File: src/rtl/fp_sched_if.sv
// fp_sched_if: bundles the requester-side and core-side signals of the
// shared fp_add/fp_mul scheduler.
//   slave  : the scheduler (drives ack/result/grant and the core controls)
//   master : the environment (requesters plus the fp_add/fp_mul cores)
// Operand buses pack requester i at bits [32*i+31:32*i].
interface fp_sched_if #(
    parameter int NREQ = 2
);
    logic [NREQ-1:0]      req;
    logic [NREQ-1:0]      op;
    logic [32*NREQ-1:0]   opa;
    logic [32*NREQ-1:0]   opb;
    logic [NREQ-1:0]      ack;
    logic [31:0]          result;
    logic                 timeout_err;
    logic                 busy;
    logic [NREQ-1:0]      grant;
    logic                 fp_restart;
    logic                 fp_start;
    logic [31:0]          fp_n1;
    logic [31:0]          fp_n2;
    logic [31:0]          fp_sum;
    logic [31:0]          fp_prod;
    logic                 fp_add_done;
    logic                 fp_mul_done;

    modport slave (
        input  req, op, opa, opb, fp_sum, fp_prod, fp_add_done, fp_mul_done,
        output ack, result, timeout_err, busy, grant,
               fp_restart, fp_start, fp_n1, fp_n2
    );

    modport master (
        output req, op, opa, opb, fp_sum, fp_prod, fp_add_done, fp_mul_done,
        input  ack, result, timeout_err, busy, grant,
               fp_restart, fp_start, fp_n1, fp_n2
    );
endinterface

File: src/rtl/fp_sched.sv
// fp_sched: round-robin owner of the shared fp_add/fp_mul core pair.
// Picks one requester, latches its operands, runs the restart/start/done
// handshake on the cores, returns the result with a one-cycle ack, and
// aborts with a quiet NaN if the watched core never reports done.
// Ports:
//   CLOCK_50 - system clock, rising edge
//   reset    - synchronous, active-high
//   bus      - fp_sched_if.slave: requester req/op/opa/opb -> ack/result/
//              timeout_err/busy/grant, and core fp_restart/fp_start/fp_n1/
//              fp_n2 -> fp_sum/fp_prod/fp_add_done/fp_mul_done
//
// state   | meaning
// IDLE    | no owner; scan req from ptr, latch winner's op and operands
// RESTART | hold cores in restart for one cycle, arm watchdog
// RUN     | cores started; wait for watched done or watchdog expiry
// RESP    | one-cycle ack to owner, advance round-robin pointer
module fp_sched #(
    parameter int NREQ    = 2,
    parameter int TIMEOUT = 64
) (
    input  logic      CLOCK_50,
    input  logic      reset,
    fp_sched_if.slave bus
);
    localparam int PW = (NREQ > 1) ? $clog2(NREQ) : 1;
    localparam int WW = $clog2(TIMEOUT);

    typedef enum logic [1:0] {IDLE, RESTART, RUN, RESP} state_t;

    state_t          state, state_nxt;
    logic [PW-1:0]   ptr, ptr_nxt, owner, owner_nxt;
    logic            op_l, op_nxt, abort, abort_nxt;
    logic [WW-1:0]   wdog, wdog_nxt;
    logic [31:0]     n1_q, n1_nxt, n2_q, n2_nxt, result_q, result_nxt;
    logic [NREQ-1:0] ack_q, ack_nxt, grant_q, grant_nxt, owner_oh;
    logic            busy_q, busy_nxt, terr_q, terr_nxt;
    logic            restart_q, restart_nxt, start_q, start_nxt;
    logic            found, watched_done;
    logic [PW:0]     scan;
    logic [31:0]     opa_arr [NREQ];
    logic [31:0]     opb_arr [NREQ];

    for (genvar g = 0; g < NREQ; g++) begin : g_unpack
        assign opa_arr[g] = bus.opa[32*g +: 32];
        assign opb_arr[g] = bus.opb[32*g +: 32];
    end

    always_comb begin
        state_nxt    = state;
        ptr_nxt      = ptr;
        owner_nxt    = owner;
        op_nxt       = op_l;
        abort_nxt    = abort;
        wdog_nxt     = wdog;
        n1_nxt       = n1_q;
        n2_nxt       = n2_q;
        result_nxt   = result_q;
        found        = 1'b0;
        scan         = '0;
        watched_done = op_l ? bus.fp_mul_done : bus.fp_add_done;

        case (state)
            IDLE: begin
                // First set req at ptr, ptr+1, ... wrapping mod NREQ.
                for (int i = 0; i < NREQ; i++) begin
                    scan = {1'b0, ptr} + (PW+1)'(i);
                    if (scan >= (PW+1)'(NREQ)) scan = scan - (PW+1)'(NREQ);
                    if (!found && bus.req[scan[PW-1:0]]) begin
                        found     = 1'b1;
                        owner_nxt = scan[PW-1:0];
                    end
                end
                if (found) begin
                    op_nxt    = bus.op[owner_nxt];
                    n1_nxt    = opa_arr[owner_nxt];
                    n2_nxt    = opb_arr[owner_nxt];
                    abort_nxt = 1'b0;
                    state_nxt = RESTART;
                end
            end
            RESTART: begin
                // Down-counter: reaching zero on RUN's TIMEOUT-th cycle aborts.
                wdog_nxt  = WW'(TIMEOUT - 1);
                state_nxt = RUN;
            end
            RUN: begin
                if (watched_done) begin
                    result_nxt = op_l ? bus.fp_prod : bus.fp_sum;
                    state_nxt  = RESP;
                end else if (wdog == '0) begin
                    result_nxt = 32'h7FC0_0000;
                    abort_nxt  = 1'b1;
                    state_nxt  = RESP;
                end else begin
                    wdog_nxt = wdog - 1'b1;
                end
            end
            RESP: begin
                ptr_nxt   = (owner == PW'(NREQ - 1)) ? '0 : owner + 1'b1;
                state_nxt = IDLE;
            end
            default: state_nxt = IDLE;
        endcase

        // Outputs are registered, so they are derived from the next state.
        owner_oh    = NREQ'(1) << owner_nxt;
        busy_nxt    = (state_nxt != IDLE);
        grant_nxt   = (state_nxt != IDLE) ? owner_oh : '0;
        ack_nxt     = (state_nxt == RESP) ? owner_oh : '0;
        terr_nxt    = (state_nxt == RESP) && abort_nxt;
        restart_nxt = (state_nxt != RUN);
        start_nxt   = (state_nxt == RUN);
    end

    always_ff @(posedge CLOCK_50) begin
        if (reset) begin
            state     <= IDLE;
            ptr       <= '0;
            owner     <= '0;
            op_l      <= 1'b0;
            abort     <= 1'b0;
            wdog      <= '0;
            n1_q      <= '0;
            n2_q      <= '0;
            result_q  <= '0;
            ack_q     <= '0;
            grant_q   <= '0;
            busy_q    <= 1'b0;
            terr_q    <= 1'b0;
            restart_q <= 1'b1;
            start_q   <= 1'b0;
        end else begin
            state     <= state_nxt;
            ptr       <= ptr_nxt;
            owner     <= owner_nxt;
            op_l      <= op_nxt;
            abort     <= abort_nxt;
            wdog      <= wdog_nxt;
            n1_q      <= n1_nxt;
            n2_q      <= n2_nxt;
            result_q  <= result_nxt;
            ack_q     <= ack_nxt;
            grant_q   <= grant_nxt;
            busy_q    <= busy_nxt;
            terr_q    <= terr_nxt;
            restart_q <= restart_nxt;
            start_q   <= start_nxt;
        end
    end

    assign bus.ack         = ack_q;
    assign bus.grant       = grant_q;
    assign bus.result      = result_q;
    assign bus.timeout_err = terr_q;
    assign bus.busy        = busy_q;
    assign bus.fp_restart  = restart_q;
    assign bus.fp_start    = start_q;
    assign bus.fp_n1       = n1_q;
    assign bus.fp_n2       = n2_q;
endmodule

File: src/flat_wrapper.sv
// flat-port wrapper written by rule: the top's interface ports become plain ports
module fp_sched_flat 
#(
    parameter int NREQ    = 2,
    parameter int TIMEOUT = 64
)
  (CLOCK_50, reset, bus_req, bus_op, bus_opa, bus_opb, bus_fp_sum, bus_fp_prod, bus_fp_add_done, bus_fp_mul_done, bus_ack, bus_result, bus_timeout_err, bus_busy, bus_grant, bus_fp_restart, bus_fp_start, bus_fp_n1, bus_fp_n2);
  fp_sched_if #(.NREQ(NREQ)) bus_i ();
  input  logic CLOCK_50;
  input  logic reset;
  input wire logic [$bits(bus_i.req)-1:0] bus_req;
  input wire logic [$bits(bus_i.op)-1:0] bus_op;
  input wire logic [$bits(bus_i.opa)-1:0] bus_opa;
  input wire logic [$bits(bus_i.opb)-1:0] bus_opb;
  input wire logic [$bits(bus_i.fp_sum)-1:0] bus_fp_sum;
  input wire logic [$bits(bus_i.fp_prod)-1:0] bus_fp_prod;
  input wire logic [$bits(bus_i.fp_add_done)-1:0] bus_fp_add_done;
  input wire logic [$bits(bus_i.fp_mul_done)-1:0] bus_fp_mul_done;
  output wire logic [$bits(bus_i.ack)-1:0] bus_ack;
  output wire logic [$bits(bus_i.result)-1:0] bus_result;
  output wire logic [$bits(bus_i.timeout_err)-1:0] bus_timeout_err;
  output wire logic [$bits(bus_i.busy)-1:0] bus_busy;
  output wire logic [$bits(bus_i.grant)-1:0] bus_grant;
  output wire logic [$bits(bus_i.fp_restart)-1:0] bus_fp_restart;
  output wire logic [$bits(bus_i.fp_start)-1:0] bus_fp_start;
  output wire logic [$bits(bus_i.fp_n1)-1:0] bus_fp_n1;
  output wire logic [$bits(bus_i.fp_n2)-1:0] bus_fp_n2;
  assign bus_i.req = bus_req;
  assign bus_i.op = bus_op;
  assign bus_i.opa = bus_opa;
  assign bus_i.opb = bus_opb;
  assign bus_i.fp_sum = bus_fp_sum;
  assign bus_i.fp_prod = bus_fp_prod;
  assign bus_i.fp_add_done = bus_fp_add_done;
  assign bus_i.fp_mul_done = bus_fp_mul_done;
  assign bus_ack = bus_i.ack;
  assign bus_result = bus_i.result;
  assign bus_timeout_err = bus_i.timeout_err;
  assign bus_busy = bus_i.busy;
  assign bus_grant = bus_i.grant;
  assign bus_fp_restart = bus_i.fp_restart;
  assign bus_fp_start = bus_i.fp_start;
  assign bus_fp_n1 = bus_i.fp_n1;
  assign bus_fp_n2 = bus_i.fp_n2;
  fp_sched #(.NREQ(NREQ), .TIMEOUT(TIMEOUT)) u_core (.CLOCK_50(CLOCK_50), .reset(reset), .bus(bus_i));
endmodule
File: config.mk
export PLATFORM = asap7
export DESIGN_NAME = fp_sched_flat
export DESIGN_NICKNAME = d
export VERILOG_FILES = /design/src/rtl/fp_sched_if.sv /design/src/rtl/fp_sched.sv /design/src/flat_wrapper.sv
export SDC_FILE = /design/constraint.sdc
export NUM_CORES = 1
export LEC_CHECK = 0
export BUFFER_PORTS_ARGS = -buffer_cell BUFx4_ASAP7_75t_R
export CELL_PAD_IN_SITES_DETAIL_PLACEMENT = 1
export CELL_PAD_IN_SITES_GLOBAL_PLACEMENT = 1
export CORE_ASPECT_RATIO = 1.25
export CORE_MARGIN = 1
export CORE_UTILIZATION = 25
export CORNER = BC
export CTS_BUF_LIST = BUFx16f_ASAP7_75t_R
export DETAILED_ROUTE_END_ITERATION = 7
export MAX_ROUTING_LAYER = M5
export PLACE_DENSITY = 0.71
export RECOVER_POWER = 50
export SETUP_SLACK_MARGIN = 10.0
export SLEW_MARGIN = 10
export SYNTH_ARGS = -nofsm -noshare
export SYNTH_HDL_FRONTEND = slang
export SYNTH_SLANG_ARGS = --single-unit
File: constraint.sdc
# times in ps, capacitances in fF
create_clock -name CLOCK_50 -period 410 [get_ports CLOCK_50]
set_input_delay 61.5 -clock CLOCK_50 [delete_from_list [all_inputs] [get_ports CLOCK_50]]
set_output_delay 61.5 -clock CLOCK_50 [all_outputs]
set_load 1 [all_outputs]
==> results.yml, run 1 <==
power_and_ir_drop:
  vdd_drop_max_uv: 5568
  power.leakage_nw: 84.19
  p_per_area_mw_per_mm2: 16540
synthesis:
  syn_nets: 933
  syn_inst: 733
  synthDistinctLibCells: 29
  synth_seq_area_share: 0.3903
  synth_top_area_share: 0.3903
  async_flop_share: 0
  synth_ff_type: "DFFHQNx1"
  yosysWarnings: 1
  ys_top_cells_by_area: "DFFHQNx1, AND2x2, AO21x1, OA211x2, NAND2x1"
  synth_largest_area_cell: "DFFHQNx1"
  synth_seq_cells: 116
  syn-mean-instance-area_um2: 0.1182
  synth_area_um2: 86.66
clock_network:
  htree_levels: 4
  root_buffer: "BUFx16f"
  tritoncts: "done"
  cts_buffers: 17
  clk_latency_ps: 47
  cts_resized: 0
  hold_buffers: 0
  path_clk_slew_ps: 12
  cts_max_path_buffers: 2
  cts_setup_buffers: 0
  cts_sinks: 116
setup_path:
  criticalPathCategory: "reg -> reg"
  required_ps: 442
  critPathMaxFanout: 35
  end_kind: "flop"
  rr_endpoint: "u_core.wdog[5]"
  reg2reg_slack_ps: 101
  startpoint_type: "flop"
  critical_path.startpoint: "u_core.op_l"
  reg2regPathDepth: 7
  cp.arrival_ps: 340
  r2r_start: "u_core.op_l"
sta:
  fmax_mhz: 3239
  setup_viol_count_final: 0
  whs_ps: 33.87
  slew_violations: 77
  finalCritPeriodShare: 0.7529
  finalSetupTns_ps: 0
  tightestPinTransition_ps: 356.2
  rsz0062_at_grt: "false"
  fin_crit_ps: 308.7
  finalClockSkew_ps: 4.783
  finalHoldViolCount: 0
  slew_headroom: -0.1130
drt:
  wl_m4_um: 210
  wl_m3_um: 1169
  wl_per_cell_um: 2.248
  first_pass_iters: 4
  m2_length_um: 963
  top_layer: "M5"
  ant_nets: 0
  num_vias: 7240
  wirelength_um: 2623
  detail_route.iter0.violations: 102
  routed_via_density: 6.204
  route.detailed.drc: 0
cells_and_area:
  insertedDiodeCount: 0
  final_common_cell: "BUFx4"
  area_growth_pct: 44.73
  num-fill-cells: 2031
  nets: 1202
  multiInputGateArea_um2: 43.22
  final_cell_mix: "BUFx4, AND2x2, DFFHQNx1"
  drive_gt1_frac: 0.5448
  seqCellArea_um2: 33.83
placement:
  gp_congestion: 0.5813
  numPortBuffers: 303
  hpwl_um: 1975
global_routing:
  grt-ovfl-total: 0
  grt_start_max_net_pins: 77
  grt_pass1_wl_um: 3975
  grt_pass1_vias: 7401
  grt_use_total: 0.09767
floorplanning:
  start_util: 0.2548
  num_rows: 76
  dieArea_um2: 425.6
  fp.dieH_um: 22.82
  ios: 304
  coreArea_um2: 340.2
  die_x_um: 18.65
worst_hold_path:
  hp-start: "reset"
  min_to: "u_core.abort"
  hold_depth: 2
  worst_hold_path_type: "in -> reg"
flow_run:
  maxCapViolations: 1
outcome:
  status: "finished, violations left"
  violations: "max-capacitance violations, max-slew violations"
## layout make-up
type | count | area share
tap | 152 | 0.03534
clock buffer | 20 | 0.05114
inverter | 113 | 0.04033
timing repair buffer | 310 | 0.2521
multi-input combinational | 444 | 0.3445
sequential | 116 | 0.2697
clock inverter | 12 | 0.006858
## state kept, by name, summed over array words and instances (netlist names), 2 cells and up
register,count
u_core.bus.fp_n1,32
u_core.bus.fp_n2,32
u_core.bus.result,32
u_core.wdog,6
u_core.bus.ack,2
u_core.bus.grant,2
u_core.state,2
## metrics by stage
step                      instance area (µm²)  setup slack, ps    util  cells  power [W]
final                                   125.4            101.3  0.3687   1167   0.002075
after global routing                    125.4            85.93  0.3687   1167   0.002143
after CTS                               125.5            101.0  0.3689   1167   0.002090
after detailed placement                118.2            107.0  0.3475   1135   0.001395
after global placement                  118.2            110.0  0.3475   1135   0.001392
after floorplan                         86.66            220.0       -    733   0.001160
## layer usage
layer  up-vias  global-route usage
M2        3656              0.1496
M7           -                   -
M4         216             0.02952
M3         424              0.1395
M1        2944                   -
M6           0                   -
M5           0             0.05268
## cell families after synthesis
group	Yosys count	share of synthesized area
buf+inv	173	0.1112
simple gates	219	0.2254
xor+xnor	1	0.002019
compound gates	224	0.2710
flops	116	0.3903
## critical path: stages (launching register included)
cell and delay (ps):
DFFHQNx1 35, BUFx3 32, INVx2 51, AO21x2 58, AOI211x1 57, INVx8 12
OA21x2 21, OAI22x1 10
## report_power, final
group / leakage, nW / internal [W] / switching [W]
registers: 18.7 / 0.000591 / 0.0000699
clock network: 7.09 / 0.000456 / 0.000236
logic: 58.4 / 0.000411 / 0.000311
total: 84.2 / 0.00146 / 0.000617
## worst max path at each step
stage,end,slack (ps),cells past startpoint
after floorplan,u_core.wdog[5],220,7
after global placement,u_core.wdog[5],110,7
after detailed placement,u_core.wdog[5],107,7
after CTS,u_core.wdog[5],101,7
after global routing,u_core.wdog[5],86,7
final,u_core.wdog[5],101,7
## synth_stat cells, types with 3 or more instances
| library cell | instances |
|---|---|
| AND2x2 | 123 |
| DFFHQNx1 | 116 |
| INVx1 | 111 |
| AO21x1 | 100 |
| NAND2x1 | 73 |
| OA211x2 | 73 |
| BUFx2 | 54 |
| AO32x1 | 23 |
| OR3x1 | 10 |
| OAI21x1 | 9 |
| AOI21x1 | 5 |
| OA21x2 | 5 |
| BUFx3 | 4 |
| NOR2x1 | 4 |
| AND3x1 | 3 |
| AOI211x1 | 3 |
| OAI22x1 | 3 |
Power figures use the tool's default switching activity.
==> run 2, diff against run 1 <==
==> constraint.sdc (replaced) <==
# times in ps, capacitances in fF
create_clock -name CLOCK_50 -period 290 [get_ports CLOCK_50]
set_input_delay 43.5 -clock CLOCK_50 [delete_from_list [all_inputs] [get_ports CLOCK_50]]
set_output_delay 43.5 -clock CLOCK_50 [all_outputs]
set_load 1 [all_outputs]
==> run 2 against run 1 <==
  * The run now ends clean
  * Critical endpoint is now u_core.bus.result[10]
  * Final cell count increased by 0.60%
  * Sequential power increased by 41%
  * Via count increased by 1.2%
  * Critical path depth decreased by 2
  * Total power increased by 42%
==> results.yml, run 2 (same netlist as run 1, synthesis figures left out) <==
flow_run:
  maxCapViolations: 0
outcome:
  status: "complete, no violations"
sta:
  fmax_mhz: 4112
  finalSetupTns_ps: 0
  slew_headroom: 0.6055
  worst_slack_ps: 46.81
  setup_viol_count_final: 0
  finalCritPeriodShare: 0.8386
  finalClockSkew_ps: 4.330
  slew_violations: 0
  fin_crit_ps: 243.2
  rsz0062_at_grt: "false"
  tightestPinTransition_ps: 126.2
  finalHoldViolCount: 0
drt:
  route.detailed.drc: 0
  wirelength_um: 2616
  first_pass_iters: 4
  wl_m4_um: 234
  m2_length_um: 960
  routed_via_density: 6.242
  wl_per_cell_um: 2.228
  num_vias: 7328
  detail_route.iter0.violations: 123
  ant_nets: 0
  wl_m3_um: 1164
power_and_ir_drop:
  power.leakage_nw: 84.99
  vdd_drop_max_uv: 8877
  p_per_area_mw_per_mm2: 23420
cells_and_area:
  final_cell_mix: "BUFx4, AND2x2, DFFHQNx1"
  final_common_cell: "BUFx4"
  drive_gt1_frac: 0.5470
  insertedDiodeCount: 0
  nets: 1209
  area_growth_pct: 45.59
  num-fill-cells: 2066
setup_path:
  end_kind: "flop"
  startpoint_type: "flop"
  cp.arrival_ps: 283
  critPathMaxFanout: 26
  required_ps: 330
  criticalPathCategory: "reg -> reg"
worst_hold_path:
  worst_hold_path_type: "in -> reg"
clock_network:
  cts_buffers: 17
  cts_resized: 0
  tritoncts: "done"
  cts_sinks: 116
  path_clk_slew_ps: 10
  cts_max_path_buffers: 2
  clk_latency_ps: 46
  root_buffer: "BUFx16f"
  htree_levels: 4
  cts_setup_buffers: 0
  hold_buffers: 0
global_routing:
  grt-ovfl-total: 0
  grt_pass1_wl_um: 4016
  grt_start_max_net_pins: 57
  grt_pass1_vias: 7514
  grt_use_total: 0.09760
floorplanning:
  dieArea_um2: 425.6
  ios: 304
  die_x_um: 18.65
  num_rows: 76
  coreArea_um2: 340.2
  start_util: 0.2548
  fp.dieH_um: 22.82
placement:
  pre_cts_ws_ps: 62.60
  numPortBuffers: 303
  gp_congestion: 0.5886
  hpwl_um: 1991
## run 2: final cells by class
| cell class | instances | area, µm² | share of cell area |
|---|---|---|---|
| clock buffers | 20 | 6.415 | 0.05084 |
| clock inverters | 12 | 1.079 | 0.008551 |
| inverters | 113 | 5.074 | 0.04021 |
| multi-input cells | 444 | 43.03 | 0.3410 |
| flip-flops and latches | 116 | 33.83 | 0.2681 |
| well taps | 152 | 4.432 | 0.03513 |
| repair buffers | 317 | 32.32 | 0.2562 |
## run 2: worst max-delay path, cell delays in order, from the launching register on
cell and delay, ps:
DFFHQNx1 57, AND5x1 43, NAND2x1 13, AO21x1 58, AO32x1 42, AND2x2 15
## run 2: path summary, 6_finish.rpt
path,depth (start not counted),slack (ps),from,to
setup / recovery,5,47,u_core.wdog[0],u_core.bus.result[10]
hold / removal,2,16,reset,u_core.abort
setup reg to reg,5,47,u_core.wdog[0],u_core.bus.result[10]
hold reg to reg,1,36,u_core.wdog[4],u_core.wdog[4]
## run 2: report_power, final
| group | total (W) | internal, W | switching, W |
|---|---|---|---|
| clock | 0.00100 | 0.000653 | 0.000350 |
| combinational | 0.00102 | 0.000580 | 0.000438 |
| sequential | 0.000934 | 0.000835 | 0.0000994 |
## run 2: layer usage
layer  vias up  part of all wire  global-route usage
M7           -                 0                   -
M6           0                 0                   -
M5           0             0.098             0.04875
M4         208             0.089             0.02971
M3         421              0.44              0.1391
M2        3740              0.37              0.1533
M1        2959                 -                   -
## run 2: metrics by stage
| stage | utilization | cell area (µm²) | hold slack (ps) | std cells | total power [W] |
|---|---|---|---|---|---|
| 2_1_floorplan | - | 86.66 | 35.26 | 733 | 0.001640 |
| 3_3_place_gp | 0.3494 | 118.9 | 37.02 | 1142 | 0.001976 |
| 3_5_place_dp | 0.3494 | 118.9 | 37.74 | 1142 | 0.001979 |
| 4_1_cts | 0.3715 | 126.4 | 14.18 | 1174 | 0.002985 |
| 5_1_grt | 0.3709 | 126.2 | 14.11 | 1174 | 0.003049 |
| 6_report | 0.3709 | 126.2 | 16.42 | 1174 | 0.002955 |
==> run 3, diff against run 2 <==
--- a/config.mk
+++ b/config.mk
@@ -5,6 +5,7 @@
 export SDC_FILE = /design/constraint.sdc
 export NUM_CORES = 1
 export LEC_CHECK = 0
+export ABC_AREA = 1
 export BUFFER_PORTS_ARGS = -buffer_cell BUFx4_ASAP7_75t_R
 export CELL_PAD_IN_SITES_DETAIL_PLACEMENT = 1
 export CELL_PAD_IN_SITES_GLOBAL_PLACEMENT = 1
@@ -15,7 +16,7 @@
 export CTS_BUF_LIST = BUFx16f_ASAP7_75t_R
 export DETAILED_ROUTE_END_ITERATION = 7
 export MAX_ROUTING_LAYER = M5
-export PLACE_DENSITY = 0.71
+export PLACE_DENSITY = 0.73
 export RECOVER_POWER = 50
 export SETUP_SLACK_MARGIN = 10.0
 export SLEW_MARGIN = 10
==> constraint.sdc (replaced) <==
# times in ps, capacitances in fF
create_clock -name CLOCK_50 -period 204 [get_ports CLOCK_50]
set_input_delay 30.6 -clock CLOCK_50 [delete_from_list [all_inputs] [get_ports CLOCK_50]]
set_output_delay 30.6 -clock CLOCK_50 [all_outputs]
set_load 1 [all_outputs]
==> run 3 against run 2 <==
  * First-iteration DRC count decreased by 17%
  * Final cell count increased by 5.1%
  * Routed wire length increased by 1.9%
==> results.yml, run 3 <==
outcome:
  status: "complete, no violations"
drt:
  detail_route.iter0.violations: 102
  wl_per_cell_um: 2.161
  num_vias: 7421
  routed_via_density: 6.014
  wirelength_um: 2667
  first_pass_iters: 3
  ant_nets: 0
  route.detailed.drc: 0
placement:
  dpl.cell_count: 1201
  pre_cts_ws_ps: 18.08
  hpwl_um: 2051
  gp_congestion: 0.5940
  numPortBuffers: 303
  placed_cell_area_um2: 124.3
synthesis:
  synth_common_cells: "OA21x2, INVx1, AND2x2"
  syn_nets: 972
  synth_top_area_share: 0.3772
  synth_seq_area_share: 0.3772
  synth_comb_area_leader: "compound AO/OA/AOI/OAI gates"
  yosysWarnings: 1
  synth_seq_cells: 116
  synthDistinctLibCells: 25
  yosysMostFrequentCell: "OA21x2"
  async_flop_share: 0
  synth_compound_area_frac: 0.3071
  yosys.area_share.xor_xnor: 0.003577
  synth_ff_type: "DFFHQNx1"
  ys_top_cells_by_area: "DFFHQNx1, OA21x2, AND2x2, AO21x1, INVx1"
  syn-mean-instance-area_um2: 0.1162
  syn_inst: 772
  synth_area_um2: 89.68
  synth_largest_area_cell: "DFFHQNx1"
  yosys.area_share.simple: 0.2035
  synthAdderAreaFrac: 0
clock_network:
  cts_resized: 0
  cts_setup_buffers: 0
  hold_buffers: 0
  cts_max_path_buffers: 2
  htree_levels: 4
  cts_sinks: 116
  path_clk_slew_ps: 9
  cts_buffers: 17
  tritoncts: "done"
  clk_latency_ps: 47
  root_buffer: "BUFx16f"
cells_and_area:
  num-fill-cells: 2080
  final_common_cell: "BUFx4"
  area_growth_pct: 46.89
  final_cells: 1234
  final_cell_mix: "BUFx4, OA21x2, INVx1"
  drive_gt1_frac: 0.6002
  final_cell_area_um2: 131.7
  insertedDiodeCount: 0
  nets: 1266
sta:
  slew_violations: 0
  finalCritPeriodShare: 0.9001
  fmax_mhz: 5446
  setup_viol_count_final: 0
  finalClockSkew_ps: 4.789
  slew_headroom: 0.6568
  finalSetupTns_ps: 0
  whs_ps: 4.993
  finalHoldViolCount: 0
  worst_slack_ps: 20.37
  rsz0062_at_grt: "false"
  tightestPinTransition_ps: 109.8
  fin_crit_ps: 183.6
global_routing:
  grt_use_m2: 0.1445
  grt-ovfl-total: 0
  busiest_layer: "M3"
  use_m3: 0.1457
  grt_start_max_net_pins: 68
  grt_pass1_vias: 7579
  grt_use_m4: 0.03601
  grt_pass1_wl_um: 4062
  grt_use_total: 0.09692
power_and_ir_drop:
  clkPwrFrac: 0.247
  seqPwrFrac: 0.278
  combPwrFrac: 0.475
  p_per_area_mw_per_mm2: 41590
  vdd_drop_max_uv: 9384
  p_switching_w: 0.001691
  netSwitchingFraction: 0.3086
  power.leakage_nw: 89.63
  internal_power_w: 0.003788
floorplanning:
  dieArea_um2: 438.9
  die_x_um: 18.94
  start_util: 0.2519
  fp.dieH_um: 23.18
  num_rows: 78
  coreArea_um2: 356.0
  ios: 304
setup_path:
  slowest_delay_ps: 38
  required_ps: 243
  criticalPathCategory: "reg -> reg"
  cp.arrival_ps: 222
  crit_chain: "INVx1 > OA21x2 > NOR2x1 > INVx1 > BUFx6f > AND2x2 > OA21x2"
  critPathMaxFanout: 34
  timing.critical_path.buf_inv: 3
  crit_slowest_cell: "DFFHQNx1"
  startpoint_type: "flop"
  critical_path.top_delay_family: "buffers and inverters"
  end_kind: "flop"
flow_run:
  maxCapViolations: 0
worst_hold_path:
  worst_hold_path_type: "in -> reg"
## run 3: logic make-up after synthesis
family,Yosys count
XOR/XNOR,2
flip-flops,116
buffers and inverters,177
AND/OR/NAND/NOR,203
AO/OA/AOI/OAI,274
## run 3: final timing paths
path	startpoint	endpoint	slack, ps	cells past startpoint
worst max-delay path	u_core.owner	u_core.bus.fp_n2[25]	20	7
worst min register to register	u_core.wdog[5]	u_core.wdog[5]	39	1
worst max register to register	u_core.owner	u_core.bus.fp_n2[25]	20	7
worst min-delay path	reset	u_core.bus.result[23]	5	2
## run 3: worst register-to-register path, stage by stage, from the launching register on
cell and delay (ps):
DFFHQNx1 38, INVx1 12, OA21x2 19, NOR2x1 16, INVx1 16, BUFx6f 22
AND2x2 36, OA21x2 16
## run 3: area by class of cell
type                            instances  area, µm²  area share
Multi-Input combinational cell        479      46.12      0.3501
Timing Repair Buffer                  328      34.66      0.2631
Sequential cell                       116      33.83      0.2568
Clock buffer                           20      6.415     0.04870
Inverter                              124      5.526     0.04195
Tap cell                              156      4.549     0.03453
Clock inverter                         11     0.6415    0.004870
## run 3: per-stage QoR
| stage | total power [W] | utilization |
|---|---|---|
| finish | 0.005479 | 0.3701 |
| global route | 0.005684 | 0.3701 |
| CTS | 0.005501 | 0.3690 |
| detailed placement | 0.004141 | 0.3492 |
| global placement | 0.004128 | 0.3492 |
| floorplan | 0.003313 | - |
## run 3: routing by layer
metal	vias up	routed length (µm)
M1	3033	-
M2	3758	985
M3	415	1216
M4	215	236
M5	0	228
M6	0	0
M7	-	0
## run 3: power groups by stage
stage	Sequential, W	Combinational, W	Clock, W
2_1_floorplan	0.00154	0.00177	0
3_3_place_gp	0.00155	0.00258	0
3_5_place_dp	0.00155	0.00259	0
4_1_cts	0.00153	0.00260	0.00137
5_1_grt	0.00154	0.00274	0.00140
6_report	0.00153	0.00260	0.00135
